<file path="config.mk">
export PLATFORM = ihp-sg13g2
export DESIGN_NAME = quadra_sum_stage
export DESIGN_NICKNAME = d
export VERILOG_FILES = /design/src/rtl/quadra_sum_stage.sv
export SDC_FILE = /design/constraint.sdc
export NUM_CORES = 1
export LEC_CHECK = 0
export ABC_AREA = 0
export BUFFER_PORTS_ARGS = -buffer_cell sg13g2_buf_1
export CAP_MARGIN = 25
export CORE_ASPECT_RATIO = 1.4
export CORE_MARGIN = 24
export CORE_UTILIZATION = 35
export DETAILED_ROUTE_END_ITERATION = 8
export PLACE_DENSITY = 0.65
export SLEW_MARGIN = 25
export SYNTH_ARGS = -nofsm -noshare
export SYNTH_HDL_FRONTEND = slang
export SYNTH_SLANG_ARGS = --single-unit
</file>
<file path="constraint.sdc">
create_clock -name clk -period 5.4 [get_ports clk]
set_input_delay 0.54 -clock clk [delete_from_list [all_inputs] [get_ports clk]]
set_output_delay 0.54 -clock clk [all_outputs]
set_load 0.005 [all_outputs]
</file>
<file path="src/rtl/quadra_sum_stage.sv">
// rtl/quadra_sum_stage.sv - final sum/round/saturate stage of the quadratic approximation unit
module quadra_sum_stage #(
   parameter int A_W      = 24,
   parameter int T1_W     = 22,
   parameter int T2_W     = 18,
   parameter int FRAC_IN  = 20,
   parameter int Y_W      = 16,
   parameter int FRAC_OUT = 14
) (
   input  logic                   clk,
   input  logic                   rst_n,
   input  logic                   in_valid,
   output logic                   in_ready,
   input  logic signed [A_W-1:0]  a_fxd,
   input  logic signed [T1_W-1:0] t1_fxd,
   input  logic signed [T2_W-1:0] t2_fxd,
   output logic                   out_valid,
   input  logic                   out_ready,
   output logic signed [Y_W-1:0]  y,
   output logic                   y_sat,
   input  logic                   sat_clr,
   output logic                   sat_sticky
);

   localparam int MAX_AT = (A_W > T1_W) ? A_W : T1_W;
   localparam int MAX_W  = (MAX_AT > T2_W) ? MAX_AT : T2_W;
   localparam int S_W    = MAX_W + 2;
   localparam int SH     = FRAC_IN - FRAC_OUT;

   localparam logic signed [S_W:0] HALF  = (S_W+1)'(1) <<< (SH - 1);
   localparam logic signed [S_W:0] Y_MAX = (S_W+1)'((2 ** (Y_W - 1)) - 1);
   localparam logic signed [S_W:0] Y_MIN = -Y_MAX - (S_W+1)'(1);

   generate
      if (FRAC_IN <= FRAC_OUT) begin : g_bad_frac
         $error("quadra_sum_stage: FRAC_IN must be greater than FRAC_OUT");
      end
   endgenerate

   logic                  adv;
   logic                  s1_valid;
   logic                  s2_valid;
   logic signed [S_W-1:0] s1_sum;
   logic signed [S_W-1:0] a_ext;
   logic signed [S_W-1:0] t1_ext;
   logic signed [S_W-1:0] t2_ext;
   logic signed [S_W-1:0] sum_c;
   logic signed [S_W:0]   biased_c;
   logic signed [S_W:0]   rnd_c;
   logic signed [Y_W-1:0] y_c;
   logic                  sat_c;

   // Both stages move together; an empty stage 2 always frees the pipe.
   assign adv       = !s2_valid || out_ready;
   assign in_ready  = adv;
   assign out_valid = s2_valid;

   assign a_ext  = S_W'(a_fxd);
   assign t1_ext = S_W'(t1_fxd);
   assign t2_ext = S_W'(t2_fxd);
   assign sum_c  = a_ext + t1_ext + t2_ext;

   // Half-up rounding: add half an output LSB, then floor via arithmetic shift.
   assign biased_c = (S_W+1)'(s1_sum) + HALF;
   assign rnd_c    = biased_c >>> SH;

   always_comb begin
      y_c   = rnd_c[Y_W-1:0];
      sat_c = 1'b0;
      if (rnd_c > Y_MAX) begin
         y_c   = Y_MAX[Y_W-1:0];
         sat_c = 1'b1;
      end else if (rnd_c < Y_MIN) begin
         y_c   = Y_MIN[Y_W-1:0];
         sat_c = 1'b1;
      end
   end

   always_ff @(posedge clk or negedge rst_n) begin
      if (!rst_n) begin
         s1_valid <= 1'b0;
         s1_sum   <= '0;
         s2_valid <= 1'b0;
         y        <= '0;
         y_sat    <= 1'b0;
      end else if (adv) begin
         s1_valid <= in_valid;
         s1_sum   <= sum_c;
         s2_valid <= s1_valid;
         y        <= y_c;
         y_sat    <= sat_c;
      end
   end

   always_ff @(posedge clk or negedge rst_n) begin
      if (!rst_n) begin
         sat_sticky <= 1'b0;
      end else if (out_valid && out_ready && y_sat) begin
         sat_sticky <= 1'b1;
      end else if (sat_clr) begin
         sat_sticky <= 1'b0;
      end
   end

endmodule

</file>
==> flow_summary_export.csv, run 1 <==
group,metric,value,unit
floorplanning,die-width,170,um
timing,finClkSkew,0.00283,ns
cts,cts.sinks,40,
timing,hold_violations,0,
cts,cts_tree,"built",
yosys,synth.area.top_cells,"dfrbpq_1 (27%), xnor2_1 (15%), o21ai_1 (8.1%)",
timing,rsz0062_at_grt,"no",
timing,max_freq,376,MHz
pwr,irDropWorstVdd,3.45,mV
layout,postLayoutCoreUtil,39.6,%
timing,drv_fanout,0,
critical_path,reg2reg_from,"s1_sum[7]",
timing,fin_crit_sh,49.3,%
pwr,power_leakage,783,nW
detailed_routing,avgRoutedWirePerCell,21.4,um
yosys,synth_top_area_share,26.9,%
floorplanning,initial_core_util,36.0,%
cts,cts_buffers,9,
critical_path,worstPathArrival,2.71,ns
floorplanning,num_io_pins,89,
layout,diodes,0,
yosys,synthDistinctLibCells,32,
cts,clock_latency,0.17,ns
detailed_routing,routed_via_density,6.05,
critical_path,worstSetupPathType,"in2reg",
cts,htree_levels,3,
cts,post_cts_resized,0,
cts,clkTransAtPathRegs,0.03,ns
yosys,synth_flop_cell,"dfrbpq_1",
floorplanning,rows,44,
run_status,status,"finished, final reports clean",
detailed_routing,firstDrtPassIters,7,
cts,cts_buffer_depth,2,
placed_design,numPortBuffers,88,
yosys,yosys_warnings,1,
floorplanning,die_h,219,um
detailed_routing,antenna_left,0,
yosys,yosysMostFrequentCell,"xnor2_1",
layout,nNetsFinal,735,
cts,cts_hold_buf,0,
grt,antenna_found_initial,0,
placed_design,post-place-ws,2.57,ns
grt,grt_max_degree,9,
critical_path,crit_fanout,8,
grt,grtUsageTotal,5.29,%
detailed_routing,drtIter0Drc,192,
floorplanning,die_area,37100,um2
layout,area_delta_synth_final,10.0,%
yosys,synth_area,7280,um2
yosys,synth_largest_area_cell,"dfrbpq_1",
detailed_routing,vias,4015,
floorplanning,coreArea,20200,um2
layout,num-fill-cells,1356,
critical_path,crit_start,"t1_fxd[6]",
timing,setup_viol,0,
critical_path,worstPathRequired,5.45,ns
cts,postCtsSetupBuffers,0,
timing,fin_ws,2.74,ns
yosys,synthesis.nets,646,
grt,globalRoute.totalOverflow,0,
critical_path,endpoint_kind,"flip-flop",
timing,slew_headroom,76.4,%
timing,fin_crit,2.66,ns
layout,layout-drive-gt1-share,2.41,%
timing,maxSlewViolCount,0,
cts,cts_root_buf,"buf_8",
job,cap_violations,0,
yosys,synthCells,577,
grt,grt_pass1_vias,4116,
timing,final.setup.tns,0,ns
floorplanning,nWellTaps,0,
yosys,yosysSeqAreaShare,26.9,%
detailed_routing,routed_wl,14200,um
pwr,power_density,148,nW/um2
grt,grt_pass1_wl,23500,um
placed_design,gp_congestion,0.545,
hold_path,hold_start,"s1_valid",
yosys,synth_area_per_cell,12.6,um2
yosys,synth_common_cells,"xnor2_1 (74), o21ai_1 (65), nand2_1 (62)",
placed_design,dp_hpwl,12300,um
yosys,synth-seq-cells,40,
detailed_routing,drc,0,
timing,worstMarginPinSlew,0.592,ns
hold_path,hp-class,"reg2reg",
critical_path,start_kind,"input port",
## metrics by stage
| step | total power, mW | hold WS, ns | instance area, um2 | std cells |
|---|---|---|---|---|
| 4_1_cts | 1.20 | 0.288 | 8010 | 664 |
| 3_3_place_gp | 0.992 | 0.275 | 7790 | 655 |
| 6_report | 1.19 | 0.284 | 8010 | 664 |
| 2_1_floorplan | 0.890 | 0.263 | 7280 | 577 |
| 5_1_grt | 1.28 | 0.303 | 8010 | 664 |
| 3_5_place_dp | 1.01 | 0.280 | 7790 | 655 |
## routing by layer
metal   up-vias  track usage (%)  wire [um]
Metal1     2170                -          -
Metal2     1769             13.8       7630
Metal3       76             7.96       6180
Metal4        0                0        414
Metal5        -                0          0
## report_power, final
part           switching (mW)  total [mW]  internal [mW]
combinational           0.215       0.391          0.176
sequential             0.0524       0.603          0.550
clock                  0.0709       0.194          0.122
## logic make-up (layout without fill, tap and decap cells)
group / Yosys count / after routing / synth area share (%)
mux: 6 / 6 / 1.77
buf+inv: 67 / 154 / 6.63
compound gates: 155 / 155 / 21.1
xor+xnor: 89 / 89 / 17.8
flops: 40 / 40 / 26.9
simple gates: 220 / 220 / 25.8
## cell usage in the layout (no fill, tap or decap)
cell type  synthesis  final
nand4_1            9      9
nor2b_1           13     13
mux2_1             5      5
nor2_1            48     48
buf_1             28    114
nand2b_1          15     15
xnor2_1           74     74
or3_1              4      4
a22oi_1           22     22
and4_1             2      2
o21ai_1           65     65
nand2_2            1      1
nand2_1           62     62
a21oi_2            2      2
nor4_2             2      2
buf_8              1      9
dfrbpq_1          40     40
and2_1            11     11
a221oi_1           8      8
a21oi_1           48     48
inv_1             30     30
or2_1             12     12
nand3_1           16     16
inv_2              1      1
mux4_1             1      1
nor3_1            19     19
a21o_1             9      9
nor4_1             6      6
a21o_2             1      1
xor2_1            15     15
## final timing paths
path | cells past startpoint | slack (ns) | endpoint
worst max-delay path | 13 | 2.74 | s1_sum[23]
worst min-delay path | 1 | 0.28 | out_valid
worst max register to register | 14 | 3.07 | y[5]
worst min register to register | 1 | 0.28 | out_valid
max in group asynchronous | 3 | 4.22 | y[4]
min in group asynchronous | 1 | 0.69 | sat_sticky
## flip-flops by register name, summed over array words and instances (netlist names)
signal and flops:
sat_sticky 1, y 16, out_valid 1, y_sat 1, s1_sum 20, s1_valid 1
## worst max-delay path, cell delays in order
cell and delay [ns]:
buf_1 0.09, a21oi_1 0.21, nor2_1 0.14, a21oi_1 0.14
o21ai_1 0.10, a21o_1 0.13, a221oi_1 0.50, o21ai_1 0.22
a221oi_1 0.20, nor4_2 0.11, a21o_2 0.15, xnor2_1 0.09
a21oi_1 0.08
## area by class of cell
class / instances / area (um2) / area share [%]
timing repair buffer: 114 / 827 / 10.3
inverter: 31 / 171 / 2.13
clock buffer: 9 / 212 / 2.65
sequential: 40 / 1960 / 24.5
multi-input combinational: 470 / 4840 / 60.4
(Power assumes the default switching activity.)
==> inputs of run 2 (changes only) <==
==> constraint.sdc (replaced) <==
create_clock -name clk -period 2.5 [get_ports clk]
set_input_delay 0.25 -clock clk [delete_from_list [all_inputs] [get_ports clk]]
set_output_delay 0.25 -clock clk [all_outputs]
set_load 0.005 [all_outputs]
==> run 2 against run 1 <==
Compared with the run above:
- flip-flop and latch count stayed put
- cell count rose by 0.45%
- count of clock-buffer cells in the layout stayed put
- core utilization rose by 0.12 points
- global-route usage is 0.074 points lower
- clock skew fell by 0.0016 ns
- sequential share of layout area fell by 0.072 points
- non-clock buffer count up 3
- critical path depth increased by 1
- via count down 1.3%
- critical path type unchanged
- highest routed layer unchanged
==> flow_summary_export.csv, run 2 (synthesized netlist as in run 1, its figures left out) <==
group,metric,value,unit
run_status,status,"finished, final reports clean",
detailed_routing,drtIter0Drc,207,
critical_path,start_kind,"input port",
placed_design,numPortBuffers,88,
timing,finClkSkew,0.00122,ns
layout,num-fill-cells,1341,
cts,cts_tree,"built",
timing,worstMarginPinSlew,0.252,ns
floorplanning,rows,44,
hold_path,worstHoldEndpoint,"sat_sticky",
layout,area_delta_synth_final,10.3,%
pwr,irDropWorstVdd,5.18,mV
critical_path,cpMaxStageDelayCell,"a221oi_1",
hold_path,hp-class,"in2reg",
critical_path,cp_top_family,"compound AO/OA/AOI/OAI gates",
grt,grt.busiest_layer,"Metal2",
hold_path,hold_start,"sat_clr",
cts,postCtsSetupBuffers,0,
timing,hold_violations,0,
floorplanning,die-width,170,um
grt,globalRoute.totalOverflow,0,
critical_path,worstPathArrival,2.27,ns
cts,post_cts_resized,0,
detailed_routing,avgRoutedWirePerCell,20.9,um
timing,fin_crit,2.22,ns
cts,cts_hold_buf,0,
layout,postLayoutCoreUtil,39.8,%
critical_path,worstSetupPathType,"in2reg",
grt,grt_pass1_wl,23200,um
placed_design,dp_hpwl,12000,um
timing,hold_slack,0.233,ns
layout,diodes,0,
floorplanning,coreArea,20200,um2
detailed_routing,vias,3961,
detailed_routing,firstDrtPassIters,5,
cts,clock_latency,0.17,ns
layout,register_area,1960,um2
detailed_routing,antenna_left,0,
layout,top_register,"s1_sum",
critical_path,crit_fanout,8,
grt,grt_max_degree,9,
timing,rsz0062_at_grt,"no",
critical_path,crit_buf_inv,2,
critical_path,crit_start,"t1_fxd[2]",
cts,cts_buffers,9,
grt,metal4_usage,0.0599,%
critical_path,reg2reg_from,"s1_sum[5]",
floorplanning,initial_core_util,36.0,%
layout,mostFrequentLayoutCells,"buf_1 (116), xnor2_1 (74), o21ai_1 (65)",
detailed_routing,drc,0,
layout,layout-drive-gt1-share,2.55,%
hold_path,hold_depth,2,
timing,max_freq,450,MHz
job,cap_violations,0,
placed_design,post-place-ws,0.0909,ns
floorplanning,die_area,37100,um2
pwr,power_leakage,785,nW
floorplanning,die_h,219,um
detailed_routing,routed_wl,14000,um
timing,fin_ws,0.279,ns
floorplanning,num_io_pins,89,
pwr,power_density,319,nW/um2
critical_path,endpoint_kind,"flip-flop",
grt,antenna_found_initial,0,
cts,htree_levels,3,
layout,multiInputGateArea,4840,um2
grt,use_metal3,7.85,%
critical_path,rrSetupSlack,0.33,ns
critical_path,path_cells,"buf_1 -> xnor2_1 -> xnor2_1 -> a22oi_1 -> or3_1 -> a221oi_1 -> a221oi_1 -> buf_1 -> o21ai_1 -> a221oi_1 -> nor4_2 -> a21o_2 -> xnor2_1 -> a21oi_1",
critical_path,r2r_end,"y[1]",
cts,clkTransAtPathRegs,0.03,ns
critical_path,r2r_cells,13,
layout,biggestRegsByFlops,"s1_sum: 20 flops, y: 16 flops",
critical_path,max_stage_delay,0.25,ns
timing,setup_viol,0,
grt,grtUsageTotal,5.22,%
cts,cts_root_buf,"buf_8",
timing,final.setup.tns,0,ns
cts,cts_buffer_depth,2,
grt,grt_pass1_vias,4002,
timing,slew_headroom,90.0,%
layout,nNetsFinal,738,
floorplanning,nWellTaps,0,
detailed_routing,routed_via_density,5.94,
cts,cts.sinks,40,
critical_path,worstPathRequired,2.55,ns
timing,maxSlewViolCount,0,
layout,layout_commonest_cell,"buf_1",
timing,fin_crit_sh,88.8,%
timing,drv_fanout,0,
pwr,finalPower,2.56,mW
critical_path,cp_num_cells,14,
grt,use_metal2,13.6,%
layout,largest_register_ffs,20,
placed_design,gp_congestion,0.554,
[run 2: changes by cell type in the layout (fill, tap and decap cells not counted), sizes merged]
cell,delta
buf,+3
[run 2: worst max path at each step]
stage,to,slack (ns)
6_report,s1_sum[23],0.28
5_1_grt,y[7],0.03
4_1_cts,s1_sum[23],0.27
3_5_place_dp,s1_sum[23],0.09
3_3_place_gp,s1_sum[23],0.14
2_1_floorplan,s1_sum[23],0.44
[run 2: cell type report]
type / count / share of cell area, %
Inverter: 31 / 2.12
Multi-Input combinational cell: 470 / 60.2
Clock buffer: 9 / 2.64
Sequential cell: 40 / 24.4
Timing Repair Buffer: 117 / 10.6
[run 2: power breakdown]
part | internal [mW] | switching, mW
combinational | 0.384 | 0.464
clock | 0.263 | 0.148
sequential | 1.19 | 0.113
total | 1.84 | 0.724
[run 2: through the flow]
step | cells | area (um2)
detailed placement | 658 | 7820
CTS | 667 | 8030
global route | 667 | 8030
finish | 667 | 8030
floorplan | 577 | 7280
global placement | 658 | 7820
[run 2: worst register-to-register path, stage delays in order, from the launching register on]
cell and delay, ns:
dfrbpq_1 0.22, and4_1 0.22, nand4_1 0.17, nor2_1 0.18, and4_1 0.24, nand3_1 0.13, nor2_1 0.14, nand3_1 0.15
nand2b_1 0.08, nand3_1 0.10, nand2_2 0.09, buf_1 0.16, nand2_1 0.08, a22oi_1 0.08
[run 2: per-layer routing]
layer,up-vias,wire [um]
Metal1,2179,-
Metal2,1688,7520
Metal3,94,6020
Metal4,0,408
Metal5,-,0
==> inputs of run 3 (changes only) <==
--- a/config.mk
+++ b/config.mk
@@ -12,7 +12,7 @@
 export CORE_MARGIN = 24
 export CORE_UTILIZATION = 35
 export DETAILED_ROUTE_END_ITERATION = 8
-export PLACE_DENSITY = 0.65
+export PLACE_DENSITY_LB_ADDON = 0.08
 export SLEW_MARGIN = 25
 export SYNTH_ARGS = -nofsm -noshare
 export SYNTH_HDL_FRONTEND = slang
==> constraint.sdc (replaced) <==
create_clock -name clk -period 2.4 [get_ports clk]
set_input_delay 0.24 -clock clk [delete_from_list [all_inputs] [get_ports clk]]
set_output_delay 0.24 -clock clk [all_outputs]
set_load 0.005 [all_outputs]
==> run 3 against run 2 <==
Compared with the run above:
- register-to-register slack hardly changed
- core utilization is 0.20 points higher
- sequential power is 5% higher
- flip-flop and latch count stayed put
- non-clock buffer count is 5 higher
- clock skew is 0.0028 ns higher
- wire length is 4.7% higher
- design area is 0.50% higher
==> flow_summary_export.csv, run 3 (synthesized netlist as in run 1, its figures left out) <==
group,metric,value,unit
timing,worstMarginPinSlew,0.256,ns
critical_path,r2r_end,"y[2]",
cts,cts_tree,"built",
pwr,power_leakage,782,nW
timing,fin_crit,2.16,ns
detailed_routing,routed_wl,14600,um
critical_path,worstPathArrival,2.21,ns
timing,max_freq,463,MHz
cts,cts.sinks,40,
cts,cts_buffer_depth,2,
cts,cts_hold_buf,0,
job,cap_violations,0,
pwr,power_density,335,nW/um2
floorplanning,coreArea,20200,um2
timing,drv_fanout,0,
layout,biggestRegsByFlops,"s1_sum: 20 flops, y: 16 flops",
floorplanning,nWellTaps,0,
grt,grt_pass1_wl,23600,um
timing,hold_slack,0.226,ns
critical_path,start_kind,"input port",
grt,grt_pass1_vias,4114,
timing,finClkSkew,0.00403,ns
run_status,status,"finished, final reports clean",
cts,htree_levels,3,
floorplanning,initial_core_util,36.0,%
detailed_routing,wl_metal3,6780,um
placed_design,numPortBuffers,88,
grt,globalRoute.totalOverflow,0,
timing,maxSlewViolCount,0,
layout,fin_area,8070,um2
pwr,irDropWorstVdd,6.60,mV
timing,rsz0062_at_grt,"no",
layout,mostFrequentLayoutCells,"buf_1 (119), xnor2_1 (74), o21ai_1 (65)",
hold_path,hold_depth,2,
detailed_routing,firstDrtPassIters,4,
critical_path,crit_start,"t1_fxd[2]",
layout,nNetsFinal,743,
cts,post_cts_resized,0,
critical_path,worstSetupPathType,"in2reg",
layout,top_register,"s1_sum",
hold_path,hp-class,"in2reg",
critical_path,reg2reg_from,"s1_sum[7]",
cts,clock_latency,0.17,ns
critical_path,rrSetupSlack,0.33,ns
timing,setup_viol,0,
floorplanning,die-width,170,um
detailed_routing,dr_wl_metal4,193,um
floorplanning,rows,44,
detailed_routing,routed_via_density,5.87,
detailed_routing,vias,3947,
timing,slew_headroom,89.8,%
placed_design,dp_hpwl,12400,um
cts,cts_buffers,9,
critical_path,worstPathRequired,2.45,ns
detailed_routing,antenna_left,0,
cts,cts_root_buf,"buf_8",
detailed_routing,wl_metal2,7640,um
detailed_routing,avgRoutedWirePerCell,21.7,um
grt,grt_max_degree,9,
placed_design,dp_cells,662,
critical_path,endpoint_kind,"flip-flop",
cts,clkTransAtPathRegs,0.03,ns
floorplanning,die_h,219,um
layout,largest_register_ffs,20,
floorplanning,die_area,37100,um2
placed_design,gp_congestion,0.521,
placed_design,place_area,7850,um2
timing,hold_violations,0,
layout,area_delta_synth_final,10.9,%
layout,layout_commonest_cell,"buf_1",
layout,instances_no_fill,672,
grt,antenna_found_initial,0,
critical_path,r2r_cells,13,
hold_path,worstHoldEndpoint,"sat_sticky",
hold_path,hold_start,"sat_clr",
critical_path,crit_fanout,8,
layout,layout-drive-gt1-share,2.83,%
timing,fin_crit_sh,90.0,%
detailed_routing,drc,0,
timing,final.setup.tns,0,ns
detailed_routing,drtIter0Drc,197,
layout,num-fill-cells,1353,
floorplanning,num_io_pins,89,
layout,diodes,0,
grt,grtUsageTotal,5.31,%
## run 3: cell types whose count changed in the layout (fill, tap and decap cells not counted), sizes merged
| cell | delta |
|---|---|
| buf | +5 |
## run 3: layer usage
layer	GRT usage, %	share of wire, %
Metal5	0	0
Metal4	0	1.3
Metal3	9.02	46
Metal2	12.5	52
## run 3: worst max-delay path by stage
stage	to	slack (ns)
after floorplan	s1_sum[23]	0.35
after global placement	s1_sum[23]	0.1
after detailed placement	s1_sum[23]	0.04
after CTS	s1_sum[23]	0.21
after global routing	s1_sum[23]	0.04
final	s1_sum[23]	0.24
## run 3: worst max-delay path, stage by stage
cell,delay (ns)
buf_1,0.08
xnor2_1,0.11
xnor2_1,0.12
a22oi_1,0.11
or3_1,0.18
a221oi_1,0.24
a221oi_1,0.13
buf_2,0.15
o21ai_1,0.11
nand4_1,0.17
nor4_2,0.22
a21o_2,0.17
xnor2_1,0.09
a21oi_1,0.07
## run 3: final cells by class
class	count	area [um2]	area share [%]
multi-input combinational	470	4840	59.9
sequential	40	1960	24.3
timing repair buffer	122	891	11.0
clock buffer	9	212	2.63
inverter	31	171	2.11
## run 3: report_power, final
part           total (mW)  internal, mW  switching [mW]
logic               0.904         0.406           0.498
registers            1.36          1.24           0.123
clock network       0.439         0.275           0.164
## run 3: per-stage QoR
step | total power [mW] | utilization [%] | setup slack [ns]
global placement | 2.28 | 38.9 | 0.0990
CTS | 2.74 | 39.9 | 0.208
finish | 2.70 | 39.9 | 0.239
detailed placement | 2.29 | 38.9 | 0.0372
global route | 2.91 | 39.9 | 0.0385
floorplan | 2.00 | - | 0.349
## run 3: repair_timing
| action | in CTS | in global routing |
|---|---|---|
| hold endpoints to repair | 0 | 0 |
| setup buffers | 0 | 1 |
| endpoints found under the setup margin | 0 | 2 |
